[src/rtl/crossbar_pkg.sv]
// Shared constants for the 2x2 crossbar scheduler: select encodings, destinations, FSM states.
package crossbar_pkg;

  localparam logic CTR_STRAIGHT = 1'b0;  // a->c, b->d
  localparam logic CTR_CROSS    = 1'b1;  // a->d, b->c

  localparam logic DST_C = 1'b0;
  localparam logic DST_D = 1'b1;

  localparam logic ST_IDLE   = 1'b0;
  localparam logic ST_LOCKED = 1'b1;

  // Select value that steers input a (is_b=0) or b (is_b=1) to the requested output.
  function automatic logic need_ctr(input logic is_b, input logic dst);
    return is_b ? ~dst : dst;
  endfunction

endpackage

[src/rtl/crossbar_beat_cnt.sv]
// Per-input packet tracker: loads beats-1 on grant, counts accepted beats, drops active on the last.
module crossbar_beat_cnt #(
  parameter int LEN_W = 4
) (
  input  logic             clk,
  input  logic             rst,
  input  logic             load,
  input  logic [LEN_W-1:0] len,
  input  logic             beat,
  output logic             active
);

  logic [LEN_W-1:0] cnt;

  // NOTE: non-blocking assignments so every register samples pre-edge values.
  always_ff @(posedge clk or posedge rst) begin
    if (rst) begin
      cnt    <= '0;
      active <= 1'b0;
    end else if (load) begin
      cnt    <= len;
      active <= 1'b1;
    end else if (beat && active) begin
      // Counter parks at zero on the last beat instead of wrapping.
      if (cnt == '0) active <= 1'b0;
      else           cnt    <= cnt - 1'b1;
    end
  end

endmodule

[src/rtl/crossbar_sched.sv]
// Packet scheduler for a 2x2 crossbar: arbitrates requests, holds the select while packets drain.
module crossbar_sched
  import crossbar_pkg::*;
#(
  parameter int LEN_W = 4
) (
  input  logic             clk,
  input  logic             rst,
  input  logic             a_req,
  input  logic             b_req,
  input  logic             a_dst,
  input  logic             b_dst,
  input  logic [LEN_W-1:0] a_len,
  input  logic [LEN_W-1:0] b_len,
  input  logic             a_valid,
  input  logic             b_valid,
  input  logic             c_ready,
  input  logic             d_ready,
  output logic             ctr,
  output logic             a_gnt,
  output logic             b_gnt,
  output logic             a_ready,
  output logic             b_ready,
  output logic             c_valid,
  output logic             d_valid,
  output logic             busy
);

  logic state, state_nxt;
  logic prio, prio_nxt;
  logic ctr_nxt;
  logic grant_a, grant_b;
  logic a_busy, b_busy;
  logic wait_a, wait_b, need_a, need_b;

  assign wait_a = a_req & ~a_busy;
  assign wait_b = b_req & ~b_busy;
  assign need_a = need_ctr(1'b0, a_dst);
  assign need_b = need_ctr(1'b1, b_dst);

  // NOTE: every output gets a default first so no path infers a latch.
  always_comb begin
    grant_a   = 1'b0;
    grant_b   = 1'b0;
    ctr_nxt   = ctr;
    prio_nxt  = prio;
    state_nxt = state;
    case (state)
      ST_IDLE: begin
        // Equal needs mean distinct outputs, so one select serves both.
        if (wait_a && wait_b && need_a == need_b) begin
          grant_a = 1'b1;
          grant_b = 1'b1;
          ctr_nxt = need_a;
        end else if (wait_a && (!wait_b || !prio)) begin
          grant_a  = 1'b1;
          ctr_nxt  = need_a;
          prio_nxt = 1'b1;
        end else if (wait_b) begin
          grant_b  = 1'b1;
          ctr_nxt  = need_b;
          prio_nxt = 1'b0;
        end
        if (grant_a || grant_b) state_nxt = ST_LOCKED;
      end
      default: begin
        // A waiter needing the other select blocks joins so it cannot starve.
        grant_a = wait_a && (need_a == ctr) && !(wait_b && need_b != ctr);
        grant_b = wait_b && (need_b == ctr) && !(wait_a && need_a != ctr);
        if (grant_a && !grant_b) prio_nxt = 1'b1;
        if (grant_b && !grant_a) prio_nxt = 1'b0;
        if (!a_busy && !b_busy && !grant_a && !grant_b) state_nxt = ST_IDLE;
      end
    endcase
  end

  always_ff @(posedge clk or posedge rst) begin
    if (rst) begin
      state <= ST_IDLE;
      prio  <= 1'b0;
      ctr   <= CTR_STRAIGHT;
      a_gnt <= 1'b0;
      b_gnt <= 1'b0;
    end else begin
      state <= state_nxt;
      prio  <= prio_nxt;
      ctr   <= ctr_nxt;
      a_gnt <= grant_a;
      b_gnt <= grant_b;
    end
  end

  crossbar_beat_cnt #(.LEN_W(LEN_W)) u_cnt_a (
    .clk    (clk),
    .rst    (rst),
    .load   (grant_a),
    .len    (a_len),
    .beat   (a_valid & a_ready),
    .active (a_busy)
  );

  crossbar_beat_cnt #(.LEN_W(LEN_W)) u_cnt_b (
    .clk    (clk),
    .rst    (rst),
    .load   (grant_b),
    .len    (b_len),
    .beat   (b_valid & b_ready),
    .active (b_busy)
  );

  assign a_ready = a_busy & ((ctr == CTR_STRAIGHT) ? c_ready : d_ready);
  assign b_ready = b_busy & ((ctr == CTR_STRAIGHT) ? d_ready : c_ready);
  assign c_valid = (ctr == CTR_STRAIGHT) ? (a_valid & a_busy) : (b_valid & b_busy);
  assign d_valid = (ctr == CTR_STRAIGHT) ? (b_valid & b_busy) : (a_valid & a_busy);
  assign busy    = (state == ST_LOCKED);

endmodule

[config.mk]
export PLATFORM = asap7
export DESIGN_NAME = crossbar_sched
export DESIGN_NICKNAME = d
export VERILOG_FILES = /design/src/rtl/crossbar_pkg.sv /design/src/rtl/crossbar_beat_cnt.sv /design/src/rtl/crossbar_sched.sv
export SDC_FILE = /design/constraint.sdc
export NUM_CORES = 1
export LEC_CHECK = 0
export BUFFER_PORTS_ARGS = -buffer_cell BUFx2_ASAP7_75t_R
export CAP_MARGIN = 20
export CORE_MARGIN = 2.5
export CORE_UTILIZATION = 40
export CORNER = BC
export DETAILED_ROUTE_END_ITERATION = 16
export PLACE_DENSITY = 0.72
export REMOVE_ABC_BUFFERS = 1
export SYNTH_ARGS = -nofsm -noshare
export SYNTH_HDL_FRONTEND = slang
export SYNTH_SLANG_ARGS = --single-unit
[constraint.sdc]
# times in ps, capacitances in fF
create_clock -name clk -period 380 [get_ports clk]
set_clock_uncertainty 5 [all_clocks]
set_input_delay 19 -clock clk [delete_from_list [all_inputs] [get_ports clk]]
set_output_delay 19 -clock clk [all_outputs]
set_load 5 [all_outputs]
[Word level (Yosys, flattened, before mapping)]
Cells that the tools add are included.
Storage, ports and cells
  register bits after elaboration: 15
  input port bits: 18
  output and inout port bits: 8
  word-level logic and storage cells: 109
Operators by class
  add/sub/neg operators: 2
  equality and inequality tests: 9
  mux-type cells: 37
  bitwise gates (word level): 12
  reduce and logical (&&, ||, !) cells: 40
Operator list (count)
  $mux 1: 31
  $mux 4: 6
  $logic_and 1x1->1: 16
  $reduce_and 2->1: 5
  $and 1x1->1: 8
  $logic_not 1->1: 8
  $logic_not 4->1: 2
  $reduce_bool 2->1: 4
  $sub 4x1->4 const B: 2
  $ne 2x2->1 const B: 3
  $reduce_bool 3->1: 2
  $not 1->1: 4
  $eq 1x1->1: 3
  $ne 3x1->1 const B: 1
  $reduce_and 3->1: 1
  $logic_or 1x1->1: 2
  $ne 1x1->1: 2

[Logic depth before layout (Yosys ltp)]
Gate-level depths: netlist of the first run.
  depth in word-level cells: 11
  gate-level depth with buffers: 7
  mapped depth without buffers: 5

[By module]
Synthesis of the first run repeated with hierarchy kept, for this count alone.
Unflattened totals
  cell total of the unflattened synthesis: 130
  area total of the unflattened synthesis: 17.321 µm²
By module, submodules not included
  crossbar_beat_cnt: instances 2, cells each 35, area an instance 5.030 µm², seq. area each 1.895 µm²
  crossbar_sched: instances 1, cells each 60, area an instance 7.261 µm², seq. area each 1.895 µm²

[Worst setup path after synthesis of the first run]
Ideal clock, no wire load.
  path type: reg-to-reg
  start: reg ctr
  end: reg u_cnt_b.cnt[3]
  setup time: 14.6 ps
  arrival time: 166.5 ps
  required time: 360.4 ps
  path slack: 193.9 ps
  cell stages (with the launch flop): 8
  path buffers: 2
  clock period less this slack: 186.1 ps
  cells stage by stage: DFFASRHQNx1 BUFx6f XNOR2x1 OA211x2 OA22x2 BUFx12f AOI211x1 AO21x2
On the way
  cells in the longest elaborated chain, start to end: 7
  elaborated cells on any way between the ends: 15
  classes of those cells: eq/ne: 3; mux: 3; bitwise: 2; reduce/logical: 7
Ends and longest elaborated chain
  start: declaration: line crossbar_sched.sv:19  | output logic ctr,
  start signal: assignment: line crossbar_sched.sv:87  | ctr <= ctr_nxt;
  $ne 1x1->1: line crossbar_sched.sv:69  | grant_b = wait_b && (need_b == ctr) && !(wait_a && need_a != ctr);
  $logic_and 1x1->1: line crossbar_sched.sv:69
  $logic_not 1->1: line crossbar_sched.sv:69
  $logic_and 1x1->1 (*): line crossbar_sched.sv:69
  $mux 1 (*): line crossbar_sched.sv:48  | case (state)
  via grant_b: line crossbar_sched.sv:32  | logic grant_a, grant_b;
  $ne 2x2->1 (no source line) / $reduce_bool 2->1 (equally long branches)
  $reduce_and 2->1 (no source line)
  end signal: assignment: line crossbar_beat_cnt.sv:21  | cnt <= len;
  end signal: assignment: line crossbar_beat_cnt.sv:26  | else cnt <= cnt - 1'b1;
  end: declaration: line crossbar_beat_cnt.sv:13  | logic [LEN_W-1:0] cnt;
Mark *: on every way through the listed nets, which the timed path passes. The rest lies on a longest branch.
A chain may end at the register's enable or synchronous reset.

[Worst setup path in the final report of the first run]
  start: reg ctr
  end: out b_ready
On the way
  cells in the longest elaborated chain, start to end: 2
Ends and longest elaborated chain
  $mux 1: line crossbar_sched.sv:112  | assign b_ready = b_busy & ((ctr == CTR_STRAIGHT) ? d_ready : c_ready);
  $and 1x1->1: line crossbar_sched.sv:112
  end: declaration: line crossbar_sched.sv:23  | output logic b_ready,
No other way between the ends.

==> run_results.csv, run 1 <==
group,metric,value,unit
outcome,outcome,"finished with violations",
outcome,violations,"negative hold slack",
floorplan,die_h,11.2,um
global_routing,use_m4,0.0180,
drt,dr.first_iter.drc_count,37,
floorplan,die_w,11.2,um
worst_setup_path,critPathMaxStageDelay,66,ps
logic_synthesis,synth_area,15.5,sq um
timing,min_period,211,ps
final_layout,fillers,212,
placement,place.detailed.hpwl,276,um
job,maxCapViolCount,0,
power_and_ir_drop,peakVddDrop,4.44,mV
timing,slew_headroom,0.713,
final_layout,antenna_cells,0,
worst_setup_path,cp.arrival,187,ps
floorplan,num_io_pins,26,
worst_setup_path,r2r_start,"ctr",
clock_tree,cts.reportedPaths.clkPinSlew,19,ps
timing,setup_violations,0,
logic_synthesis,yosysTopAreaCellShare,0.366,
clock_tree,clock-sinks,15,
worst_setup_path,crit_buf_inv,1,
worst_setup_path,end_kind,"output pin",
worst_setup_path,crit_fanout,8,
clock_tree,cts_tree,"built",
worst_setup_path,cpLargestDelayFamily,"flip-flops",
clock_tree,cts_made_buffers,3,
placement,place_congestion,0.499,
clock_tree,clk_path_buf_depth,2,
worst_setup_path,worstPathCellList,"AND2x2 > AO21x1 > AND2x2 > BUFx2",
drt,viasPerCell,5.66,
timing,fin_tns_setup,0,ps
global_routing,grt_pass1_wl,522,um
timing,max_slew.worst_pin.slew,91.9,ps
drt,drc,0,
logic_synthesis,synth-seq-cells,15,
power_and_ir_drop,leakagePower,10.3,nW
drt,dr.pass1.iters,2,
timing,rsz0062_at_grt,"no",
timing,clock.fmax,4.75,GHz
worst_setup_path,critPathMostFrequentCell,"AND2x2",
final_layout,syn_to_final_growth,25.0,%
global_routing,grtUsageTotal,0.0320,
placement,portBuffers,25,
worst_setup_path,slowest_stage,"DFFASRHQNx1",
global_routing,grt-ovfl-total,0,
logic_synthesis,synth_cell_type_count,32,
timing,slew_viol_final,0,
worst_setup_path,setup.worst_path.start,"ctr",
logic_synthesis,ys.flop_type,"DFFASRHQNx1",
floorplan,core,36.6,sq um
drt,vias,1155,
global_routing,busiest_layer,"M3",
drt,ant_nets,0,
floorplan,rows,22,
logic_synthesis,syn_inst,115,
worst_setup_path,crit_cells,4,
global_routing,m3_usage,0.0679,
clock_tree,insertion_delay,31,ps
floorplan,initial_core_util,0.425,
drt,post_drt_wl_per_cell,1.57,um
final_layout,final_nets,179,
timing,hold_violations,1,
clock_tree,cts_resized,0,
logic_synthesis,async_flop_share,1.00,
worst_setup_path,worst_r2r_path_depth,5,
global_routing,grt_pass1_vias,1127,
logic_synthesis,yosysWarnings,1,
logic_synthesis,synth_area_leaders,"DFFASRHQNx1 (37%), AND2x2 (6.8%), AO21x1 (6.8%)",
drt,wirelength,320,um
timing,hold_slack,-0.0537,ps
worst_setup_path,cp.required,356,ps
global_routing,grt_max_degree,16,
worst_hold_path,min_path_type,"input port to async pin",
final_layout,drive_gt1_frac,0.400,
logic_synthesis,synth.most_common_cell,"DFFASRHQNx1",
clock_tree,cts.root.buffer_cell,"BUFx2",
power_and_ir_drop,pwr_density_cell,22800,nW/um^2
logic_synthesis,yosysSeqAreaShare,0.366,
worst_setup_path,critPathKind,"register to output pin",
logic_synthesis,synth.largest_area_cell,"DFFASRHQNx1",
clock_tree,htree_levels,1,
global_routing,use_m2,0.0582,
worst_setup_path,worst_setup_path_start_kind,"register",
final_layout,final_core_util,0.531,
floorplan,die_area,126,sq um
logic_synthesis,avgSynthCellArea,0.135,sq um
logic_synthesis,synthTopCellsByCount,"DFFASRHQNx1 (15), AND2x2 (12), AO21x1 (12)",
timing,period_share,0.554,
## sequential cells by signal, indices dropped and copies added (netlist names)
name,count
prio,1
a_gnt,1
u_cnt_b.cnt,4
ctr,1
u_cnt_a.cnt,4
u_cnt_b.active,1
u_cnt_a.active,1
busy,1
b_gnt,1
## where the power goes
part / total, W / leakage (nW) / internal [W] / switching (W)
combinational: 0.000269 / 8.33 / 0.000130 / 0.000139
clock: 0.0000324 / 0.174 / 0.0000140 / 0.0000184
sequential: 0.000141 / 1.76 / 0.000106 / 0.0000357
total: 0.000443 / 10.3 / 0.000250 / 0.000193
## metal layers
metal  routed length, um  up-vias  part of all wire
M7                     0        -                 0
M6                     0        0                 0
M5                    18        0             0.056
M4                    28       15             0.088
M3                   162       54              0.51
M2                   111      618              0.35
M1                     -      468                 -
## layout by cell type (no fill, tap or decap), drive strengths merged, types with 4 or more instances in the layout
cell type and instances:
TIEHI 15, OAI21 5, INV 11, XOR2 4
DFFASRHQN 15, AND3 9, NOR2 5, AND4 5
BUF 34, AO21 13, NAND2 12, AND2 12
## cell type report
cell class	instances	area (sq um)	area share
Clock buffer	4	0.292	0.0150
Timing Repair Buffer	30	2.19	0.113
Inverter	11	0.496	0.0255
Tap cell	44	1.28	0.0661
Sequential cell	15	5.69	0.293
Tie cell	15	0.656	0.0338
Multi-Input combinational cell	85	8.81	0.454
## logic make-up (layout without fill, tap and decap cells)
family | count (synthesis) | count (layout) | synth area share
other | 1 | 15 | 0.00282
AOI/OAI and AO/OA | 30 | 30 | 0.210
DFF | 15 | 15 | 0.366
buffers and inverters | 14 | 45 | 0.0638
xor gates and xnor gates | 7 | 7 | 0.0732
and+or+nand+nor | 48 | 48 | 0.284
## repair_timing
item                                   in CTS  in global routing
hold buffers                                5                  0
endpoints found under the hold margin       5                  0
setup buffers                               0                  0
## worst register-to-register path: cells and delay by family, from the launching register on
kind	cells	stage delay (ps)
AO/OA/AOI/OAI	4	98
XOR/XNOR	1	29
flip-flops	1	66
## worst paths after layout
kind / endpoint / slack, ps
min in group clk: u_cnt_a.cnt[2] / 2
max in group asynchronous: u_cnt_a.cnt[3] / 353
setup / recovery: b_ready / 169
setup reg to reg: u_cnt_b.cnt[3] / 171
hold reg to reg: prio / 38
hold / removal: b_gnt / -0.05
## metrics by stage
step	total power, W	std cells	setup slack, ps	area (sq um)	hold WS, ps
after detailed placement	0.000413	195	173	18.7	29.8
final	0.000443	204	169	19.4	-0.0537
after global routing	0.000462	204	164	19.4	1.14
after CTS	0.000446	204	169	19.4	0.878
after floorplan	0.000368	126	183	15.6	16.5
after global placement	0.000409	195	177	18.7	29.8
(Power assumes the default switching activity.)
==> inputs of run 2 (changes only) <==
Settings changed: PLACE_DENSITY 0.72 to 0.74.
Clock period 380 ps to 176 ps, I/O delays scaled along.
==> run 2 against run 1 <==
  * The run ends with negative setup slack unresolved
  * Cell count up 21%
  * Critical path depth up 3
  * Setup slack worse by 180 ps
  * Combinational power rose to 3.3 times the previous value
  * Design area up 23%
  * Routed wire length up 19%
  * Non-clock buffer count up 42
  * Power rose to 2.8 times the previous value
  * First-iteration DRC count down 41%
  * Die area unchanged
  * Sequential share of layout area down 5.4 points
  * Core utilization up 12 points
==> run_results.csv, run 2 (same netlist as run 1, synthesis figures left out) <==
group,metric,value,unit
floorplan,initial_core_util,0.425,
placement,place_congestion,0.514,
drt,wirelength,381,um
power_and_ir_drop,p_seq_frac,0.222,
power_and_ir_drop,finalPower,0.00123,W
floorplan,die_area,126,sq um
drt,dr.first_iter.drc_count,22,
final_layout,syn_to_final_growth,53.1,%
final_layout,drive_gt1_frac,0.550,
floorplan,die_w,11.2,um
final_layout,fillers,187,
timing,fin_tns_setup,-130,ps
drt,post_drt_wl_per_cell,1.55,um
power_and_ir_drop,p_sw_frac,0.393,
worst_setup_path,worst_setup_path_start_kind,"register",
timing,rsz0062_at_grt,"yes",
drt,viasPerCell,5.58,
worst_hold_path,min_path_type,"input port to register",
global_routing,grt_max_degree,16,
drt,drc,0,
global_routing,grt_pass1_wl,588,um
floorplan,num_io_pins,26,
drt,dr.pass1.iters,4,
placement,portBuffers,25,
drt,vias,1373,
timing,setup_violations,14,
timing,slew_viol_final,0,
floorplan,rows,22,
timing,worst_slack,-13.9,ps
clock_tree,clk_path_buf_depth,2,
global_routing,grt_pass1_vias,1341,
worst_setup_path,crit_fanout,7,
worst_setup_path,crit_buf_inv,2,
job,maxCapViolCount,0,
worst_setup_path,cpLargestDelayFamily,"compound AO/OA/AOI/OAI gates",
worst_setup_path,slowest_stage,"DFFASRHQNx1",
timing,slew_headroom,0.703,
placement,place.detailed.hpwl,304,um
timing,min_period,190,ps
final_layout,mostFrequentLayoutCells,"BUFx2 (39), BUFx3 (29), DFFASRHQNx1 (15), TIEHIx1 (15), AND2x2 (11)",
final_layout,antenna_cells,0,
clock_tree,cts_made_buffers,3,
outcome,violations,"negative setup slack",
clock_tree,cts.reportedPaths.clkPinSlew,20,ps
final_layout,reg_top3,"u_cnt_a.cnt (4), u_cnt_b.cnt (4)",
floorplan,core,36.6,sq um
global_routing,grtUsageTotal,0.0368,
clock_tree,htree_levels,1,
power_and_ir_drop,pwr_density_cell,51600,nW/um^2
clock_tree,cts.root.buffer_cell,"BUFx2",
worst_setup_path,critPathKind,"register to register",
floorplan,die_h,11.2,um
worst_setup_path,r2r_slack,-14,ps
timing,hold_violations,0,
power_and_ir_drop,leakagePower,14.4,nW
worst_setup_path,cp.required,191,ps
final_layout,final_common_cell,"BUFx2",
clock_tree,insertion_delay,32,ps
final_layout,final_nets,221,
worst_setup_path,critPathMaxStageDelay,44,ps
timing,max_slew.worst_pin.slew,95.0,ps
worst_setup_path,cp.arrival,205,ps
power_and_ir_drop,peakVddDrop,12.1,mV
timing,period_share,1.08,
drt,ant_nets,0,
power_and_ir_drop,combPwrFrac,0.719,
power_and_ir_drop,netSwitchingPower,0.000483,W
final_layout,stdcell_area,23.8,sq um
clock_tree,cts_tree,"built",
timing,hold_slack,2.50,ps
worst_setup_path,worstPathCellList,"BUFx6f > BUFx6f > XNOR2x1 > OA211x2 > OA22x2 > AOI211x1 > AO21x2",
worst_setup_path,end_kind,"register",
global_routing,grt-ovfl-total,0,
outcome,outcome,"finished with violations",
timing,clock.fmax,5.27,GHz
power_and_ir_drop,p_int,0.000744,W
power_and_ir_drop,clockPowerShare,0.059,
clock_tree,clock-sinks,15,
worst_setup_path,critPathMostFrequentCell,"BUFx6f",
placement,post_dp_cell_area,20.9,sq um
[run 2: power groups by stage]
stage	Combinational, W	Clock (W)	Sequential [W]
after floorplan	0.000496	0	0.000298
after global placement	0.000747	0	0.000278
after detailed placement	0.000755	0	0.000281
after CTS	0.000851	0.0000738	0.000273
after global routing	0.000913	0.0000783	0.000277
final	0.000882	0.0000725	0.000272
[run 2: cell type report]
cell class | count | area, sq um | share of cell area
multi-input cells | 85 | 9.10 | 0.383
repair buffers | 72 | 6.25 | 0.263
flip-flops and latches | 15 | 5.69 | 0.239
well taps | 44 | 1.28 | 0.0540
tie cells | 15 | 0.656 | 0.0276
inverters | 11 | 0.510 | 0.0215
clock buffers | 4 | 0.292 | 0.0123
[run 2: metrics by stage]
stage,instances,utilization,setup slack (ps)
floorplan,126,-,-21.4
global placement,218,0.571,-6.17
detailed placement,218,0.571,-8.79
CTS,242,0.637,-13.7
global route,246,0.650,-19.0
finish,246,0.650,-13.9
[run 2: repair_timing]
item                                    CTS  global route
setup buffers                             7             4
pin swaps                                 8             3
hold buffers                             14             0
endpoints found under the setup margin   15            18
endpoints found under the hold margin    23             0
gates resized for setup                  16             3
[run 2: worst paths after layout]
check | startpoint | to | depth (start not counted)
worst max-delay path | ctr | u_cnt_b.cnt[3] | 7
worst min-delay path | a_len[2] | u_cnt_a.cnt[2] | 4
worst max register to register | ctr | u_cnt_b.cnt[3] | 7
worst min register to register | prio | prio | 2
max in group asynchronous | rst | busy | 3
min in group asynchronous | rst | a_gnt | 3
[run 2: worst register-to-register path, stage by stage, from the launching register on]
cell and delay [ps]:
DFFASRHQNx1 44, BUFx6f 18, BUFx6f 13, XNOR2x1 16
OA211x2 29, OA22x2 24, AOI211x1 13, AO21x2 15
[run 2: per-layer routing]
layer / wire, um / global-route usage
M7: 0 / 0
M6: 0 / 0
M5: 22 / 0.0131
M4: 33 / 0.0177
M3: 201 / 0.0838
M2: 124 / 0.0627
==> inputs of run 3 (changes only) <==
Settings changed: HOLD_SLACK_MARGIN from default to 12.0.
==> run 3 against run 2 <==
  * Die area is the same
  * Largest power group unchanged
  * Sequential power about the same
  * Global-route usage up 0.15 points
  * Flip-flop and latch count stayed put
  * Setup slack better by 0.15 ps
  * Via count increased by 2.4%
  * The run still ends with negative setup slack unresolved
  * Design area is 3.9% higher
  * Count of clock-buffer cells in the layout unchanged
==> run_results.csv, run 3 (same netlist as run 1, synthesis figures left out) <==
group,metric,value,unit
power_and_ir_drop,peakVddDrop,12.1,mV
final_layout,antenna_cells,0,
drt,wl_m4,37,um
worst_setup_path,crit_fanout,7,
final_layout,reg_top3,"u_cnt_a.cnt (4), u_cnt_b.cnt (4)",
outcome,violations,"negative setup slack",
worst_setup_path,critPathKind,"register to register",
global_routing,grt_pass1_vias,1393,
worst_setup_path,cp.required,190,ps
clock_tree,clk_path_buf_depth,2,
floorplan,num_io_pins,26,
worst_setup_path,r2r_slack,-14,ps
timing,max_slew.worst_pin.slew,93.7,ps
timing,clock.fmax,5.27,GHz
drt,drt-m2-wl,122,um
final_layout,final_core_util,0.676,
drt,wirelength,395,um
placement,place_congestion,0.514,
clock_tree,cts_made_buffers,3,
worst_setup_path,worst_setup_path_start_kind,"register",
worst_setup_path,end_kind,"register",
timing,slew_viol_final,0,
final_layout,drive_gt1_frac,0.577,
clock_tree,clock-sinks,15,
final_layout,final_nets,234,
worst_hold_path,min_path_type,"input port to async pin",
worst_setup_path,cp.arrival,204,ps
drt,ant_nets,0,
floorplan,die_w,11.2,um
timing,hold_violations,0,
floorplan,die_h,11.2,um
worst_setup_path,worst_r2r_path_depth,7,
power_and_ir_drop,finalPower,0.00123,W
final_layout,syn_to_final_growth,59.2,%
clock_tree,cts.root.buffer_cell,"BUFx2",
timing,period_share,1.08,
drt,dr.pass1.iters,4,
final_layout,mostFrequentLayoutCells,"BUFx2 (53), BUFx3 (28), DFFASRHQNx1 (15), TIEHIx1 (15), AND2x2 (11)",
power_and_ir_drop,pwr_density_cell,49800,nW/um^2
timing,min_period,190,ps
drt,vias,1406,
clock_tree,insertion_delay,32,ps
drt,post_drt_wl_per_cell,1.53,um
floorplan,core,36.6,sq um
timing,slew_headroom,0.707,
floorplan,initial_core_util,0.425,
drt,drc,0,
placement,portBuffers,25,
global_routing,grt_max_degree,16,
clock_tree,cts.reportedPaths.clkPinSlew,20,ps
drt,viasPerCell,5.43,
outcome,outcome,"finished with violations",
power_and_ir_drop,leakagePower,14.9,nW
final_layout,final_cells,259,
timing,rsz0062_at_grt,"yes",
final_layout,final_common_cell,"BUFx2",
floorplan,die_area,126,sq um
timing,setup_violations,13,
timing,hold_slack,14.6,ps
placement,dp_cells,218,
drt,dr_wl_m3,214,um
global_routing,grtUsageTotal,0.0383,
placement,place.detailed.hpwl,304,um
drt,dr.first_iter.drc_count,21,
timing,worst_slack,-13.8,ps
job,maxCapViolCount,0,
global_routing,grt_pass1_wl,617,um
clock_tree,cts_tree,"built",
floorplan,rows,22,
global_routing,grt-ovfl-total,0,
clock_tree,htree_levels,1,
run 3: worst paths after layout:
| check | start | end |
|---|---|---|
| setup / recovery | ctr | u_cnt_b.cnt[3] |
| hold / removal | rst | a_gnt |
| setup reg to reg | ctr | u_cnt_b.cnt[3] |
| hold reg to reg | prio | prio |
| max in group asynchronous | rst | ctr |
| min in group clk | a_len[2] | u_cnt_a.cnt[2] |
run 3: area by class of cell:
class | count | area (sq um)
fillers | 183 | 11.9
clock buffers | 4 | 0.292
tie cells | 15 | 0.656
flip-flops and latches | 15 | 5.69
multi-input cells | 85 | 9.10
well taps | 44 | 1.28
inverters | 11 | 0.510
repair buffers | 85 | 7.19
run 3: report_power, final:
group / internal, W / total [W] / leakage [nW] / switching, W
registers: 0.000228 / 0.000273 / 1.76 / 0.0000448
clock network: 0.0000303 / 0.0000717 / 0.174 / 0.0000414
logic: 0.000489 / 0.000887 / 13.0 / 0.000398
total: 0.000747 / 0.00123 / 14.9 / 0.000484
run 3: what timing repair did:
| item | 4_1_cts | 5_1_grt |
|---|---|---|
| endpoints found under the hold margin | 25 | 1 |
| pin swaps | 8 | 3 |
| resized for setup | 16 | 3 |
| hold buffers | 27 | 1 |
| setup buffers | 7 | 3 |
| setup endpoints to repair | 15 | 18 |
run 3: critical path: stages, from the launching register on:
cell         delay [ps]
DFFASRHQNx1          45
BUFx6f               18
BUFx6f               13
XNOR2x1              16
OA211x2              29
OA22x2               24
AOI211x1             12
AO21x2               14
run 3: layer usage:
layer | vias to the layer above | GRT usage | part of all wire
M7 | - | 0 | 0
M6 | 0 | 0 | 0
M5 | 0 | 0.00984 | 0.051
M4 | 18 | 0.0186 | 0.094
M3 | 67 | 0.0907 | 0.54
M2 | 743 | 0.0644 | 0.31
M1 | 578 | - | -
run 3: metrics by stage:
step                      setup TNS [ps]  instance area [sq um]  worst slack [ps]
after floorplan                     -122                   15.6             -21.4
after global placement             -14.3                   20.9             -6.17
after detailed placement           -38.1                   20.9             -8.79
after CTS                           -124                   24.2             -13.7
after global routing                -210                   24.7             -19.0
final                               -135                   24.7             -13.8
